[src/rtl/imem_loader_pkg.sv]
// rtl/imem_loader_pkg.sv - shared types and constants for the instruction-memory pin loader
package imem_loader_pkg;

  typedef enum logic [1:0] {
    ST_WAIT  = 2'd0,
    ST_LOAD  = 2'd1,
    ST_FLUSH = 2'd2,
    ST_RUN   = 2'd3
  } loader_state_t;

  // Bit positions inside status = {run, loading, overflow, partial}
  localparam int STAT_PARTIAL  = 0;
  localparam int STAT_OVERFLOW = 1;
  localparam int STAT_LOADING  = 2;
  localparam int STAT_RUN      = 3;

  // Positions of the control pins on the bidirectional input bus
  localparam int PIN_STROBE = 0;
  localparam int PIN_LOAD   = 1;

  localparam int BYTES_PER_WORD = 4;
  localparam int BYTE_W         = 8;

endpackage

[src/rtl/pin_sync.sv]
// rtl/pin_sync.sv - multi-flop synchronizer with registered-history rise/fall detection
module pin_sync #(
  parameter int STAGES = 2
) (
  input  logic clk,
  input  logic rst_n,
  input  logic async_in,
  output logic rise,
  output logic fall
);

  logic [STAGES-1:0] chain;
  logic              hist;

  always_ff @(posedge clk or negedge rst_n) begin
    if (!rst_n) begin
      chain <= '0;
      hist  <= 1'b0;
    end else begin
      chain <= {chain[STAGES-2:0], async_in};
      hist  <= chain[STAGES-1];
    end
  end

  assign rise = chain[STAGES-1] & ~hist;
  assign fall = ~chain[STAGES-1] & hist;

endmodule

[src/rtl/imem_pin_loader.sv]
// rtl/imem_pin_loader.sv - assembles pin bytes into 32-bit words, writes imem, gates CPU reset
// Optional running byte checksum enabled by defining IMEM_LOADER_CHECKSUM_EN.
module imem_pin_loader
  import imem_loader_pkg::*;
#(
  parameter int ADDR_W      = 6,
  parameter int WIDTH       = 32,
  parameter int SYNC_STAGES = 2
) (
  input  logic              clk,
  input  logic              rst_n,
  input  logic [7:0]        pin_data,
  input  logic              pin_strobe,
  input  logic              pin_load,
  output logic              mem_we,
  output logic [ADDR_W-1:0] mem_addr,
  output logic [WIDTH-1:0]  mem_wdata,
  output logic              cpu_rst_n,
  output logic [ADDR_W:0]   word_count,
  output logic [3:0]        status,
  output logic [7:0]        checksum
);

  localparam logic [ADDR_W:0] FULL_COUNT = (ADDR_W+1)'(1) << ADDR_W;

  loader_state_t     state;
  logic [1:0]        byte_idx;
  logic [ADDR_W-1:0] word_ptr;
  logic [WIDTH-1:0]  shift_reg;
  logic              wr_pend;
  logic              run_q;
  logic              loading_q;
  logic              overflow;
  logic              partial;

  logic strobe_rise;
  logic strobe_fall_unused;
  logic load_rise;
  logic load_fall;

  pin_sync #(.STAGES(SYNC_STAGES)) u_strobe_sync (
    .clk      (clk),
    .rst_n    (rst_n),
    .async_in (pin_strobe),
    .rise     (strobe_rise),
    .fall     (strobe_fall_unused)
  );

  pin_sync #(.STAGES(SYNC_STAGES)) u_load_sync (
    .clk      (clk),
    .rst_n    (rst_n),
    .async_in (pin_load),
    .rise     (load_rise),
    .fall     (load_fall)
  );

  logic       full;
  logic       accept;
  logic       load_enter;
  logic [1:0] idx_next;

  always_comb begin
    full       = (word_count == FULL_COUNT);
    accept     = (state == ST_LOAD) && strobe_rise && !full;
    load_enter = load_rise && ((state == ST_WAIT) || (state == ST_RUN));
    idx_next   = accept ? byte_idx + 2'd1 : byte_idx;
  end

  always_ff @(posedge clk or negedge rst_n) begin
    if (!rst_n) begin
      state      <= ST_WAIT;
      byte_idx   <= 2'd0;
      word_ptr   <= '0;
      shift_reg  <= '0;
      wr_pend    <= 1'b0;
      run_q      <= 1'b0;
      loading_q  <= 1'b0;
      overflow   <= 1'b0;
      partial    <= 1'b0;
      mem_we     <= 1'b0;
      mem_addr   <= '0;
      mem_wdata  <= '0;
      cpu_rst_n  <= 1'b0;
      word_count <= '0;
    end else begin
      mem_we  <= 1'b0;
      wr_pend <= 1'b0;

      // A completed word is written one cycle after its last byte, whatever state follows.
      if (wr_pend) begin
        mem_we     <= 1'b1;
        mem_addr   <= word_ptr;
        mem_wdata  <= shift_reg;
        word_count <= word_count + (ADDR_W+1)'(1);
        if (word_ptr != {ADDR_W{1'b1}}) word_ptr <= word_ptr + ADDR_W'(1);
      end

      unique case (state)
        ST_WAIT: begin
          cpu_rst_n <= 1'b0;
        end

        ST_LOAD: begin
          cpu_rst_n <= 1'b0;
          if (accept) begin
            if (byte_idx == 2'd0)
              shift_reg <= {{(WIDTH-BYTE_W){1'b0}}, pin_data};
            else
              shift_reg[BYTE_W*byte_idx +: BYTE_W] <= pin_data;
            byte_idx <= idx_next;
            if (byte_idx == 2'(BYTES_PER_WORD-1)) wr_pend <= 1'b1;
          end else if (strobe_rise) begin
            overflow <= 1'b1;
          end
          // The fall is judged on the byte index after any byte arriving this cycle.
          if (load_fall) begin
            if (idx_next != 2'd0) begin
              state <= ST_FLUSH;
            end else begin
              state     <= ST_RUN;
              run_q     <= 1'b1;
              loading_q <= 1'b0;
            end
          end
        end

        ST_FLUSH: begin
          cpu_rst_n <= 1'b0;
          partial   <= 1'b1;
          if (!full) begin
            mem_we     <= 1'b1;
            mem_addr   <= word_ptr;
            mem_wdata  <= shift_reg;
            word_count <= word_count + (ADDR_W+1)'(1);
            if (word_ptr != {ADDR_W{1'b1}}) word_ptr <= word_ptr + ADDR_W'(1);
          end
          byte_idx  <= 2'd0;
          state     <= ST_RUN;
          run_q     <= 1'b1;
          loading_q <= 1'b0;
        end

        ST_RUN: begin
          cpu_rst_n <= 1'b1;
        end

        default: state <= ST_WAIT;
      endcase

      if (load_enter) begin
        state      <= ST_LOAD;
        cpu_rst_n  <= 1'b0;
        word_ptr   <= '0;
        byte_idx   <= 2'd0;
        word_count <= '0;
        overflow   <= 1'b0;
        run_q      <= 1'b0;
        loading_q  <= 1'b1;
      end
    end
  end

  always_comb begin
    status                = '0;
    status[STAT_RUN]      = run_q;
    status[STAT_LOADING]  = loading_q;
    status[STAT_OVERFLOW] = overflow;
    status[STAT_PARTIAL]  = partial;
  end

`ifdef IMEM_LOADER_CHECKSUM_EN
  logic [7:0] csum;

  always_ff @(posedge clk or negedge rst_n) begin
    if (!rst_n) begin
      csum <= 8'd0;
    end else if (load_enter) begin
      csum <= 8'd0;
    end else if (accept) begin
      csum <= csum + pin_data;
    end
  end

  assign checksum = csum;
`else
  assign checksum = 8'd0;
`endif

endmodule

[config.mk]
export PLATFORM = ihp-sg13g2
export DESIGN_NAME = imem_pin_loader
export DESIGN_NICKNAME = d
export VERILOG_FILES = /design/src/rtl/imem_loader_pkg.sv /design/src/rtl/pin_sync.sv /design/src/rtl/imem_pin_loader.sv
export SDC_FILE = /design/constraint.sdc
export NUM_CORES = 1
export LEC_CHECK = 0
export ABC_AREA = 1
export BUFFER_PORTS_ARGS = -buffer_cell sg13g2_buf_2
export CAP_MARGIN = 40
export CORE_AREA = 35 35 164 167
export DETAILED_ROUTE_END_ITERATION = 10
export DIE_AREA = 0 0 199 202
export PLACE_DENSITY = 0.77
export SLEW_MARGIN = 20
export SYNTH_ARGS = -nofsm -noshare
export SYNTH_HDL_FRONTEND = slang
export SYNTH_HIERARCHICAL = 1
export SYNTH_SLANG_ARGS = --single-unit
[constraint.sdc]
create_clock -name clk -period 1.4 [get_ports clk]
set_clock_uncertainty 0.2 [all_clocks]
set_input_delay 0.14 -clock clk [delete_from_list [all_inputs] [get_ports clk]]
set_output_delay 0.14 -clock clk [all_outputs]
set_load 0.1 [all_outputs]
# ---- Word-level counts from Yosys, hierarchy flattened
# Cells that the tools add are included.
# W data, S select, Z words.
dict set report classes {
  bitwise 6
  addsub 4
  n_mux 46
  reduce_logical 17
  shift 2
  eq_ne 10
}
# op count
set ops {}
lappend ops {{$mux W32} 4}
lappend ops {{$mux W6} 9}
lappend ops {{$neg A5 Y34} 1}
lappend ops {{$shift A8 B34 Y32 const A} 1}
lappend ops {{$shiftx A8 B34 Y32} 1}
lappend ops {{$bwmux W32} 1}
lappend ops {{$mux W7} 4}
lappend ops {{$mux W1} 18}
lappend ops {{$mux W2} 5}
lappend ops {{$ne A3 B3 Y1 const B} 3}
lappend ops {{$pmux W2 S2} 2}
lappend ops {{$add A7 B1 Y7 const B} 1}
lappend ops {{$eq A7 B7 Y1 const B} 1}
lappend ops {{$add A6 B1 Y6 const B} 1}
lappend ops {{$eq A2 B2 Y1 const B} 3}
lappend ops {{$ne A6 B6 Y1 const B} 1}
lappend ops {{$pmux W1 S2} 3}
lappend ops {{$reduce_and A2 Y1} 3}
lappend ops {{$reduce_and A3 Y1} 2}
lappend ops {{$reduce_bool A2 Y1} 3}
lappend ops {{$logic_not A2 Y1} 2}
lappend ops {{$and A1 B1 Y1} 3}
lappend ops {{$logic_and A1 B1 Y1} 3}
lappend ops {{$not A1 Y1} 3}
lappend ops {{7 further kinds} 7}
dict set report word_totals {
  inputBits 12
  reg_bits 100
  out_inout_bits 59
}

# ---- Longest topological paths before layout
# Gate-level depths: netlist of run 1.
dict set report depth {
  word_depth 10
  mapped_depth 10
  ltp_nobuf 10
}

# ---- Modules after synthesis
# Netlist of run 1, hierarchy kept.
# mod area_per_inst_um2 seq_area_each_um2 instances cells_each
set by_module_without_submodules {}
lappend by_module_without_submodules {imem_pin_loader 6970.9 4604.9 1 347}
lappend by_module_without_submodules {pin_sync 183.3 147.0 2 7}

# ---- Worst setup path after synthesis of run 1
# OpenSTA, ideal clock, no wires.
dict set report synth_path {
  kind {register to register}
  startpoint {reg word_count[3]}
  endpoint {reg word_ptr[0]}
  arrival_ps 1229
  path_slack_ps -155
  path_stages_with_launch 9
  path_cell_list {dfrbpq_1 -> inv_2 -> nand2_1 -> nor2_2 -> nand3_1 -> nand4_1 -> nor3_2 -> nand3_1 -> a21oi_1}
}
dict set report synth_via {
  elab_chain_cells 4
}
# element line
set synth_lines {}
lappend synth_lines {{from (decl)} imem_pin_loader.sv:19} ;# output logic [ADDR_W:0] word_count,
lappend synth_lines {{from (signal assigned)} imem_pin_loader.sv:94} ;# word_count <= word_count + (ADDR_W+1)'(1);
lappend synth_lines {{from (signal assigned)} imem_pin_loader.sv:134} ;# word_count <= word_count + (ADDR_W+1)'(1);
lappend synth_lines {{$eq A7 B7 Y1} imem_pin_loader.sv:63} ;# full = (word_count == FULL_COUNT);
lappend synth_lines {{$mux W6} imem_pin_loader.sv:130} ;# if (!full) begin
lappend synth_lines {{$mux W6} imem_pin_loader.sv:98} ;# unique case (state)
lappend synth_lines {{$mux W6} imem_pin_loader.sv:150} ;# if (load_enter) begin
lappend synth_lines {{to (signal assigned)} imem_pin_loader.sv:95} ;# if (word_ptr != {ADDR_W{1'b1}}) word_ptr <= word_ptr + ADDR_W'(1);
lappend synth_lines {{to (signal assigned)} imem_pin_loader.sv:135} ;# if (word_ptr != {ADDR_W{1'b1}}) word_ptr <= word_ptr + ADDR_W'(1);
lappend synth_lines {{to (decl)} imem_pin_loader.sv:28} ;# logic [ADDR_W-1:0] word_ptr;
# No other way between the ends.
# A chain may end at the register's enable or synchronous reset.

# ---- Worst setup path in the final report of run 1
dict set report layout_path {
  startpoint {reg state[0]}
  endpoint {reg shift_reg[25]}
}
dict set report layout_via {
  elab_chain_cells 4
}
# element line
set layout_lines {}
lappend layout_lines {{from (decl)} imem_pin_loader.sv:26} ;# loader_state_t state;
lappend layout_lines {{from (signal assigned)} imem_pin_loader.sv:71} ;# state <= ST_WAIT;
lappend layout_lines {{from (signal assigned)} imem_pin_loader.sv:118} ;# state <= ST_FLUSH;
lappend layout_lines {{from (signal assigned)} imem_pin_loader.sv:120} ;# state <= ST_RUN;
lappend layout_lines {{$eq A2 B1 Y1 (*)} {imem_pin_loader.sv:64, imem_pin_loader.sv:98}}
lappend layout_lines {{$logic_and A1 B1 Y1 (2 in a row)} imem_pin_loader.sv:64} ;# accept = (state == ST_LOAD) && strobe_rise && !full;
lappend layout_lines {{$reduce_and A2 Y1 (no line) (*)} n/a}
lappend layout_lines {{to (signal assigned)} imem_pin_loader.sv:107} ;# shift_reg <= {{(WIDTH-BYTE_W){1'b0}}, pin_data};
lappend layout_lines {{to (signal, indexed assignment)} imem_pin_loader.sv:109} ;# shift_reg[BYTE_W*byte_idx +: BYTE_W] <= pin_data;
lappend layout_lines {{to (decl)} imem_pin_loader.sv:29} ;# logic [WIDTH-1:0] shift_reg;
# Every way passes the cells marked *; elsewhere a longest branch is shown, timed or not.

==> results of run 1 <==
-- timing repair --
item | CTS | global route
endpoints found under the hold margin | 43 | 0
pin swaps | 1 | 6
setup buffers | 3 | 9
resized for setup | 0 | 12
setup endpoints to repair | 1 | 41
hold buffers | 13 | 0
-- power by group --
part | total (mW) | internal, mW | switching [mW]
clock | 1.61 | 0.913 | 0.697
sequential | 5.57 | 5.23 | 0.332
combinational | 3.51 | 1.03 | 2.48
total | 10.7 | 7.18 | 3.51
-- layout by cell type, fill, tap and decap left out --
cell type,n
xnor2_1,4
nand4_1,1
nor2_2,6
tielo,8
dfrbpq_2,9
inv_1,47
and2_1,2
buf_1,31
nor2b_2,1
inv_2,7
mux2_1,26
dfrbpq_1,91
nor2_1,17
nand2b_1,2
nor3_2,3
nor3_1,7
dlygate4sd3_1,13
nand3_1,5
buf_8,23
inv_4,2
o21ai_1,48
nand2_2,13
nand2_1,48
buf_2,70
buf_4,4
a21oi_1,9
a21o_1,2
-- layer usage --
| metal | global-route usage | part of all wire |
|---|---|---|
| Metal5 | 0 | 0 |
| Metal4 | 0.000747 | 0.027 |
| Metal3 | 0.0756 | 0.44 |
| Metal2 | 0.112 | 0.53 |
-- worst max path at each step --
stage                  startpoint            end  slack [ns]  depth (start not counted)
global placement    word_count[4]  mem_wdata[31]        0.07                          7
global route        word_count[2]    word_ptr[1]      -0.008                          9
floorplan           word_count[3]    word_ptr[0]        0.02                          8
CTS                 word_count[4]    word_ptr[1]       0.008                          7
finish                   state[0]  shift_reg[25]        0.05                         11
detailed placement       state[0]  shift_reg[25]       0.003                         11
-- worst max-delay path: stages, from the launching register on --
cell	delay [ns]
dfrbpq_2	0.20
inv_4	0.03
nor2_2	0.08
inv_1	0.06
nor2b_2	0.07
nand2_2	0.08
inv_2	0.04
nand3_1	0.15
inv_2	0.05
buf_4	0.12
nand2_1	0.07
o21ai_1	0.07
-- stage by stage --
stage	instance area, um2	std cells	TNS (ns)	hold slack, ns	utilization
4_1_cts	8840	490	0	0.0249	0.534
6_report	8940	499	0	0.0194	0.541
5_1_grt	8940	499	-0.0136	0.0348	0.541
2_1_floorplan	7380	366	0	-0.0278	-
3_3_place_gp	8120	442	0	-0.0157	0.491
3_5_place_dp	8120	442	0	-0.0158	0.491
-- area by class of cell --
cell class | count | area share
Multi-Input combinational cell | 194 | 0.220
Timing Repair Buffer | 121 | 0.141
Clock buffer | 20 | 0.0463
Clock inverter | 12 | 0.00730
Sequential cell | 100 | 0.550
Tie cell | 8 | 0.00649
Inverter | 44 | 0.0294
==> flow_summary_export.csv, run 1 <==
group,metric,value,unit
outcome,outcome,"finished, violations left",
outcome,violations,"fanout limit",
worst_setup_path,cp-start-kind,"flop",
cts,clk_pin_slew,0.04,ns
routing,drt_iter0_drc,123,
logic_synthesis,syn_area,0.00732,mm2
global_routing,grt_pass1_vias,3004,
cts,cts-root-buf,"buf_4",
layout,fill_cells,889,
routing,ant_nets,0,
layout,multi_input_area,0.00197,mm2
min_path,hold_path.startpoint,"u_strobe_sync/chain[1]",
placed_design,gp_congestion,0.522,
die,n_tap_cell,0,
sta,clock.fmax,739,MHz
routing,dr_wl_metal4,371,um
worst_setup_path,cp_data_arrival_time,1.35,ns
sta,finalSetupViolCount,0,
placed_design,dp_slack,0.00349,ns
layout,antenna_cells,0,
power,power_density,1200,mW/mm2
worst_setup_path,critPathKind,"flop to flop",
cts,clockBufferDepth,2,
sta,rsz0062_at_grt,"yes",
die,num_rows,34,
layout,final_net_count,498,
cts,clk_latency,0.34,ns
layout,area.sequential,0.00492,mm2
run,maxCapViolCount,0,
power,total_power,10.7,mW
cts,cts_tree,"built",
min_path,hold_end,"u_strobe_sync/hist",
power,vdd_drop_max,16.1,mV
global_routing,grt-ovfl-total,0,
min_path,hold_path.class,"flop to flop",
global_routing,grt_max_degree,17,
global_routing,track_usage,0.0462,
placed_design,portBuffers,62,
die,die_w,199,um
sta,finalCriticalPeriod,1.35,ns
logic_synthesis,syn_area_per_cell,20.4,um2
layout,final_layout_size_suffix_gt1_frac,0.277,
routing,wl_per_cell,27.6,um
routing,drc,0,
power,p_leak,535,nW
min_path,min_path_cells,0,
routing,wl,13800,um
sta,fanout_violations,1,
cts,cts_buffers,17,
layout,area_delta_synth_final,22.2,%
die,fp.coreArea,0.0165,mm2
sta,slew_viol_final,0,
die,start_util,0.443,
cts,cts.sinks,100,
worst_setup_path,endpoint_kind,"flop",
global_routing,grt_antenna_before_repair,0,
routing,num_vias,2801,
placed_design,dp_hpwl,10700,um
sta,tightest_slew,0.253,ns
sta,fin_ws,0.0476,ns
worst_setup_path,rr_worst_depth,11,
worst_setup_path,cp.required,1.40,ns
global_routing,grt_pass1_wl,20700,um
routing,routed_via_density,5.61,
worst_setup_path,regToRegEndpoint,"shift_reg[25]",
logic_synthesis,syn_inst,359,
worst_setup_path,rrSetupSlack,0.05,ns
die,ios,71,
sta,hold_violations,0,
routing,wl_metal3,6100,um
sta,relSlewSlack,0.899,
sta,fin_crit_sh,0.966,
die,dieHeight,202,um
die,die-area,0.0402,mm2
worst_setup_path,cp_max_fo,8,
routing,drt-pass1-iter-count,4,
routing,wirelength_metal2,7290,um
cts,cts_max_level,4,
worst_setup_path,r2r-start,"state[0]",
logic_synthesis,yosys_warnings,5,
No activity file was read; power rests on OpenSTA's default activity.
==> inputs of run 2 (changes only) <==
Settings changed: MAX_ROUTING_LAYER set to Metal4.
Clock period 1.4 ns to 1.7 ns, I/O delays scaled along.
==> flow_summary_export.csv, run 2 (same netlist as run 1, synthesis figures left out) <==
group,metric,value,unit
global_routing,grt_pass1_vias,2942,
global_routing,track_usage,0.0623,
worst_setup_path,cp.required,1.70,ns
cts,clk_pin_slew,0.04,ns
worst_setup_path,r2r-start,"state[0]",
cts,cts_max_level,4,
power,combPwrFrac,0.325,
cts,cts_tree,"built",
cts,post_cts.repair.setup_buffers,0,
cts,cts_resized,0,
routing,num_vias,2733,
layout,fill_cells,888,
cts,cts_hold_buf,13,
sta,fin_setup_tns,0,ns
sta,slew_viol_final,0,
min_path,hold_path.startpoint,"u_strobe_sync/chain[1]",
worst_setup_path,critPathKind,"flop to flop",
cts,cts_buffers,17,
routing,wl_per_cell,27.6,um
sta,rsz0062_at_grt,"no",
routing,ant_nets,0,
power,p_leak,549,nW
die,ios,71,
global_routing,grt_max_degree,17,
sta,tightest_slew,0.267,ns
layout,layout_common_cells,"100 x dfrbpq_1, 64 x buf_2, 52 x nand2_1, 48 x o21ai_1, 47 x inv_1",
placed_design,portBuffers,62,
routing,routed_via_density,5.67,
worst_setup_path,cp_data_arrival_time,1.51,ns
placed_design,dpl-instance-area,0.00803,mm2
sta,finalSetupViolCount,0,
min_path,hold_path.class,"flop to flop",
placed_design,dp_hpwl,10600,um
die,num_rows,34,
die,dieHeight,202,um
cts,clk_latency,0.34,ns
power,seq_power_share,0.525,
run,maxCapViolCount,0,
cts,cts-root-buf,"buf_4",
global_routing,grt_antenna_before_repair,0,
outcome,violations,"fanout limit",
worst_setup_path,rr_worst_depth,11,
sta,finalCriticalPeriod,1.52,ns
sta,clock.fmax,659,MHz
routing,drt-pass1-iter-count,4,
layout,final_layout_size_suffix_gt1_frac,0.234,
sta,fin_crit_sh,0.893,
layout,final_area,0.00870,mm2
routing,wl,13300,um
worst_setup_path,regToRegEndpoint,"shift_reg[28]",
power,switching_share,0.328,
die,start_util,0.443,
sta,fanout_violations,1,
placed_design,gp_congestion,0.649,
min_path,hold_end,"u_strobe_sync/hist",
sta,relSlewSlack,0.894,
power,intPower,5.84,mW
worst_setup_path,endpoint_kind,"flop",
worst_setup_path,rrSetupSlack,0.18,ns
die,die-area,0.0402,mm2
power,power_density,999,mW/mm2
die,n_tap_cell,0,
global_routing,grt_pass1_wl,20300,um
power,p_sw,2.85,mW
routing,drc,0,
layout,final_net_count,484,
worst_setup_path,cp-start-kind,"flop",
sta,hold_violations,0,
min_path,min_path_cells,0,
die,fp.coreArea,0.0165,mm2
layout,antenna_cells,0,
cts,clockBufferDepth,2,
power,vdd_drop_max,18.8,mV
routing,drt_iter0_drc,158,
outcome,outcome,"finished, violations left",
global_routing,grt-ovfl-total,0,
layout,final_common_cell,"dfrbpq_1",
power,p_clk_frac,0.149,
worst_setup_path,cp_max_fo,8,
die,die_w,199,um
layout,area_delta_synth_final,18.9,%
cts,cts.sinks,100,
[run 2: metrics by stage]
stage / setup WS [ns] / power (mW) / utilization / cells / hold slack (ns)
finish: 0.182 / 8.70 / 0.526 / 482 / 0.0216
global route: 0.00817 / 9.06 / 0.526 / 482 / 0.0316
CTS: 0.185 / 8.78 / 0.526 / 482 / 0.0268
detailed placement: 0.219 / 7.46 / 0.486 / 440 / -0.0158
global placement: 0.258 / 7.40 / 0.486 / 440 / -0.0146
floorplan: 0.145 / 6.78 / - / 366 / -0.0164
[run 2: power groups by stage]
stage	combinational (mW)	clock (mW)	sequential [mW]
6_report	2.83	1.30	4.57
3_5_place_dp	2.84	0	4.62
3_3_place_gp	2.80	0	4.60
5_1_grt	3.02	1.41	4.63
2_1_floorplan	1.04	0	5.74
4_1_cts	2.87	1.32	4.58
[run 2: worst max-delay path by stage]
stage / start / end / slack (ns) / cells past startpoint
floorplan: word_count[3] / word_ptr[0] / 0.14 / 8
global placement: state[0] / shift_reg[31] / 0.26 / 11
detailed placement: word_count[4] / mem_wdata[9] / 0.22 / 6
CTS: state[0] / shift_reg[31] / 0.18 / 11
global route: state[0] / shift_reg[31] / 0.008 / 11
finish: state[0] / shift_reg[28] / 0.18 / 11
[run 2: layer usage]
metal | wire length [um] | GRT usage
Metal3 | 6070 | 0.0763
Metal4 | 259 | 0.00192
Metal5 | 0 | -
Metal2 | 6970 | 0.105
[run 2: layout make-up]
cell class                 instances  area (um2)  area share
clock buffer                      17         392      0.0450
multi-input combinational        194        1950       0.224
sequential                       100        4900       0.563
clock inverter                    12        65.3     0.00750
timing repair buffer             107        1080       0.124
tie                                8        58.1     0.00667
inverter                          44         259      0.0298
[run 2: critical path, stage by stage (launching register included)]
cell,delay [ns]
dfrbpq_1,0.20
inv_4,0.04
nor2_2,0.08
inv_1,0.07
nor2b_2,0.07
nand2_2,0.12
inv_2,0.06
nand3_1,0.16
inv_2,0.05
buf_1,0.18
nand2_1,0.09
o21ai_1,0.06
==> inputs of run 3 (changes only) <==
Settings changed: MAX_ROUTING_LAYER Metal4 to unset.
==> flow_summary_export.csv, run 3 (same netlist as run 1, synthesis figures left out) <==
group,metric,value,unit
global_routing,track_usage,0.0453,
worst_setup_path,slowest_stage,"dfrbpq_1",
sta,tightest_slew,0.267,ns
sta,relSlewSlack,0.894,
sta,fin_crit_sh,0.886,
cts,clk_pin_slew,0.04,ns
placed_design,dp_hpwl,10600,um
min_path,hold_end,"u_strobe_sync/hist",
die,start_util,0.443,
sta,finalCriticalPeriod,1.51,ns
layout,layout_common_cells,"100 x dfrbpq_1, 64 x buf_2, 52 x nand2_1, 48 x o21ai_1, 47 x inv_1",
global_routing,grt_pass1_vias,2917,
sta,fin_ws,0.194,ns
worst_setup_path,max_stage_delay,0.20,ns
die,dieHeight,202,um
worst_setup_path,endpoint_kind,"flop",
layout,area_delta_synth_final,18.9,%
layout,antenna_cells,0,
routing,num_vias,2723,
routing,wl,13300,um
worst_setup_path,critPathKind,"flop to flop",
min_path,hold_path.class,"flop to flop",
sta,fin_setup_tns,0,ns
global_routing,grt.metal3_usage,0.0752,
worst_setup_path,rrSetupSlack,0.19,ns
sta,rsz0062_at_grt,"no",
min_path,hold_path.startpoint,"u_strobe_sync/chain[1]",
worst_setup_path,rr_worst_depth,11,
placed_design,dp_cells,440,
cts,cts.sinks,100,
sta,slew_viol_final,0,
die,num_rows,34,
routing,routed_via_density,5.65,
placed_design,portBuffers,62,
power,power_density,999,mW/mm2
worst_setup_path,path_cells,"inv_4 > nor2_2 > inv_1 > nor2b_2 > nand2_2 > inv_2 > nand3_1 > inv_2 > buf_1 > nand2_1 > o21ai_1",
global_routing,grt-ovfl-total,0,
layout,final_common_cell,"dfrbpq_1",
placed_design,dp_slack,0.219,ns
sta,clock.fmax,664,MHz
power,p_leak,549,nW
power,vdd_drop_max,18.8,mV
worst_setup_path,path_common_cell,"inv_2",
global_routing,grt_antenna_before_repair,0,
worst_setup_path,cp_max_fo,8,
worst_setup_path,cp.required,1.70,ns
sta,finalSetupViolCount,0,
worst_setup_path,r2r-start,"state[0]",
cts,cts-root-buf,"buf_4",
global_routing,grtUsagemetal4,0.00192,
placed_design,gp_congestion,0.524,
die,n_tap_cell,0,
global_routing,grt_max_degree,17,
die,die-area,0.0402,mm2
global_routing,grt_busiest_layer,"Metal2",
sta,fanout_violations,1,
global_routing,grtUsagemetal2,0.107,
die,fp.coreArea,0.0165,mm2
layout,final_util,0.526,
min_path,min_path_cells,0,
routing,drc,0,
cts,cts_buffers,17,
worst_setup_path,regToRegEndpoint,"shift_reg[28]",
cts,clockBufferDepth,2,
cts,cts_tree,"built",
routing,drt_iter0_drc,129,
global_routing,grt_pass1_wl,20300,um
routing,wl_per_cell,27.6,um
sta,hold_violations,0,
die,ios,71,
worst_setup_path,cp_data_arrival_time,1.50,ns
outcome,outcome,"finished, violations left",
routing,ant_nets,0,
run,maxCapViolCount,0,
layout,fill_cells,888,
cts,cts_max_level,4,
layout,fin_cells,482,
cts,clk_latency,0.34,ns
outcome,violations,"fanout limit",
cts,post_cts.repair.setup_buffers,0,
routing,drt-pass1-iter-count,4,
layout,final_net_count,484,
worst_setup_path,cp-start-kind,"flop",
die,die_w,199,um
layout,final_layout_size_suffix_gt1_frac,0.234,
-- run 3: worst max-delay path: cells and delay by family (launching register included) --
family                 cells  cell delay, ns
DFF                        1            0.20
AOI/OAI and AO/OA          1            0.06
buffers and inverters      5            0.39
and+or+nand+nor            5            0.52
-- run 3: through the flow --
stage / area [um2] / total power, mW / hold slack, ns
3_3_place_gp: 8030 / 7.40 / -0.0146
2_1_floorplan: 7370 / 6.78 / -0.0164
4_1_cts: 8700 / 8.78 / 0.0268
5_1_grt: 8700 / 9.06 / 0.0315
3_5_place_dp: 8030 / 7.46 / -0.0158
6_report: 8700 / 8.70 / 0.0216
-- run 3: per-layer routing --
layer / share of wire / wire [um]
Metal5: 0 / 0
Metal4: 0.023 / 307
Metal3: 0.45 / 6030
Metal2: 0.52 / 6980
-- run 3: repair_timing --
action / CTS / global route
resized for setup: 0 / 0
hold buffers: 13 / 0
endpoints found under the hold margin: 41 / 0
-- run 3: cell type report --
type / instances / area, um2 / area share
flip-flops and latches: 100 / 4900 / 0.563
repair buffers: 107 / 1080 / 0.124
multi-input cells: 194 / 1950 / 0.224
clock buffers: 17 / 392 / 0.0450
tie cells: 8 / 58.1 / 0.00667
inverters: 44 / 259 / 0.0298
clock inverters: 12 / 65.3 / 0.00750
-- run 3: where the power goes --
group          switching [mW]  total [mW]  internal (mW)
logic                    2.02        2.83          0.813
registers               0.267        4.57           4.30
clock network           0.564        1.30          0.732
-- run 3: worst max path at each step --
stage                              from       endpoint  slack [ns]
after floorplan           word_count[3]    word_ptr[0]        0.14
after global placement         state[0]  shift_reg[31]        0.26
after detailed placement  word_count[4]   mem_wdata[9]        0.22
after CTS                      state[0]  shift_reg[31]        0.18
after global routing           state[0]  shift_reg[31]        0.04
final                          state[0]  shift_reg[28]        0.19
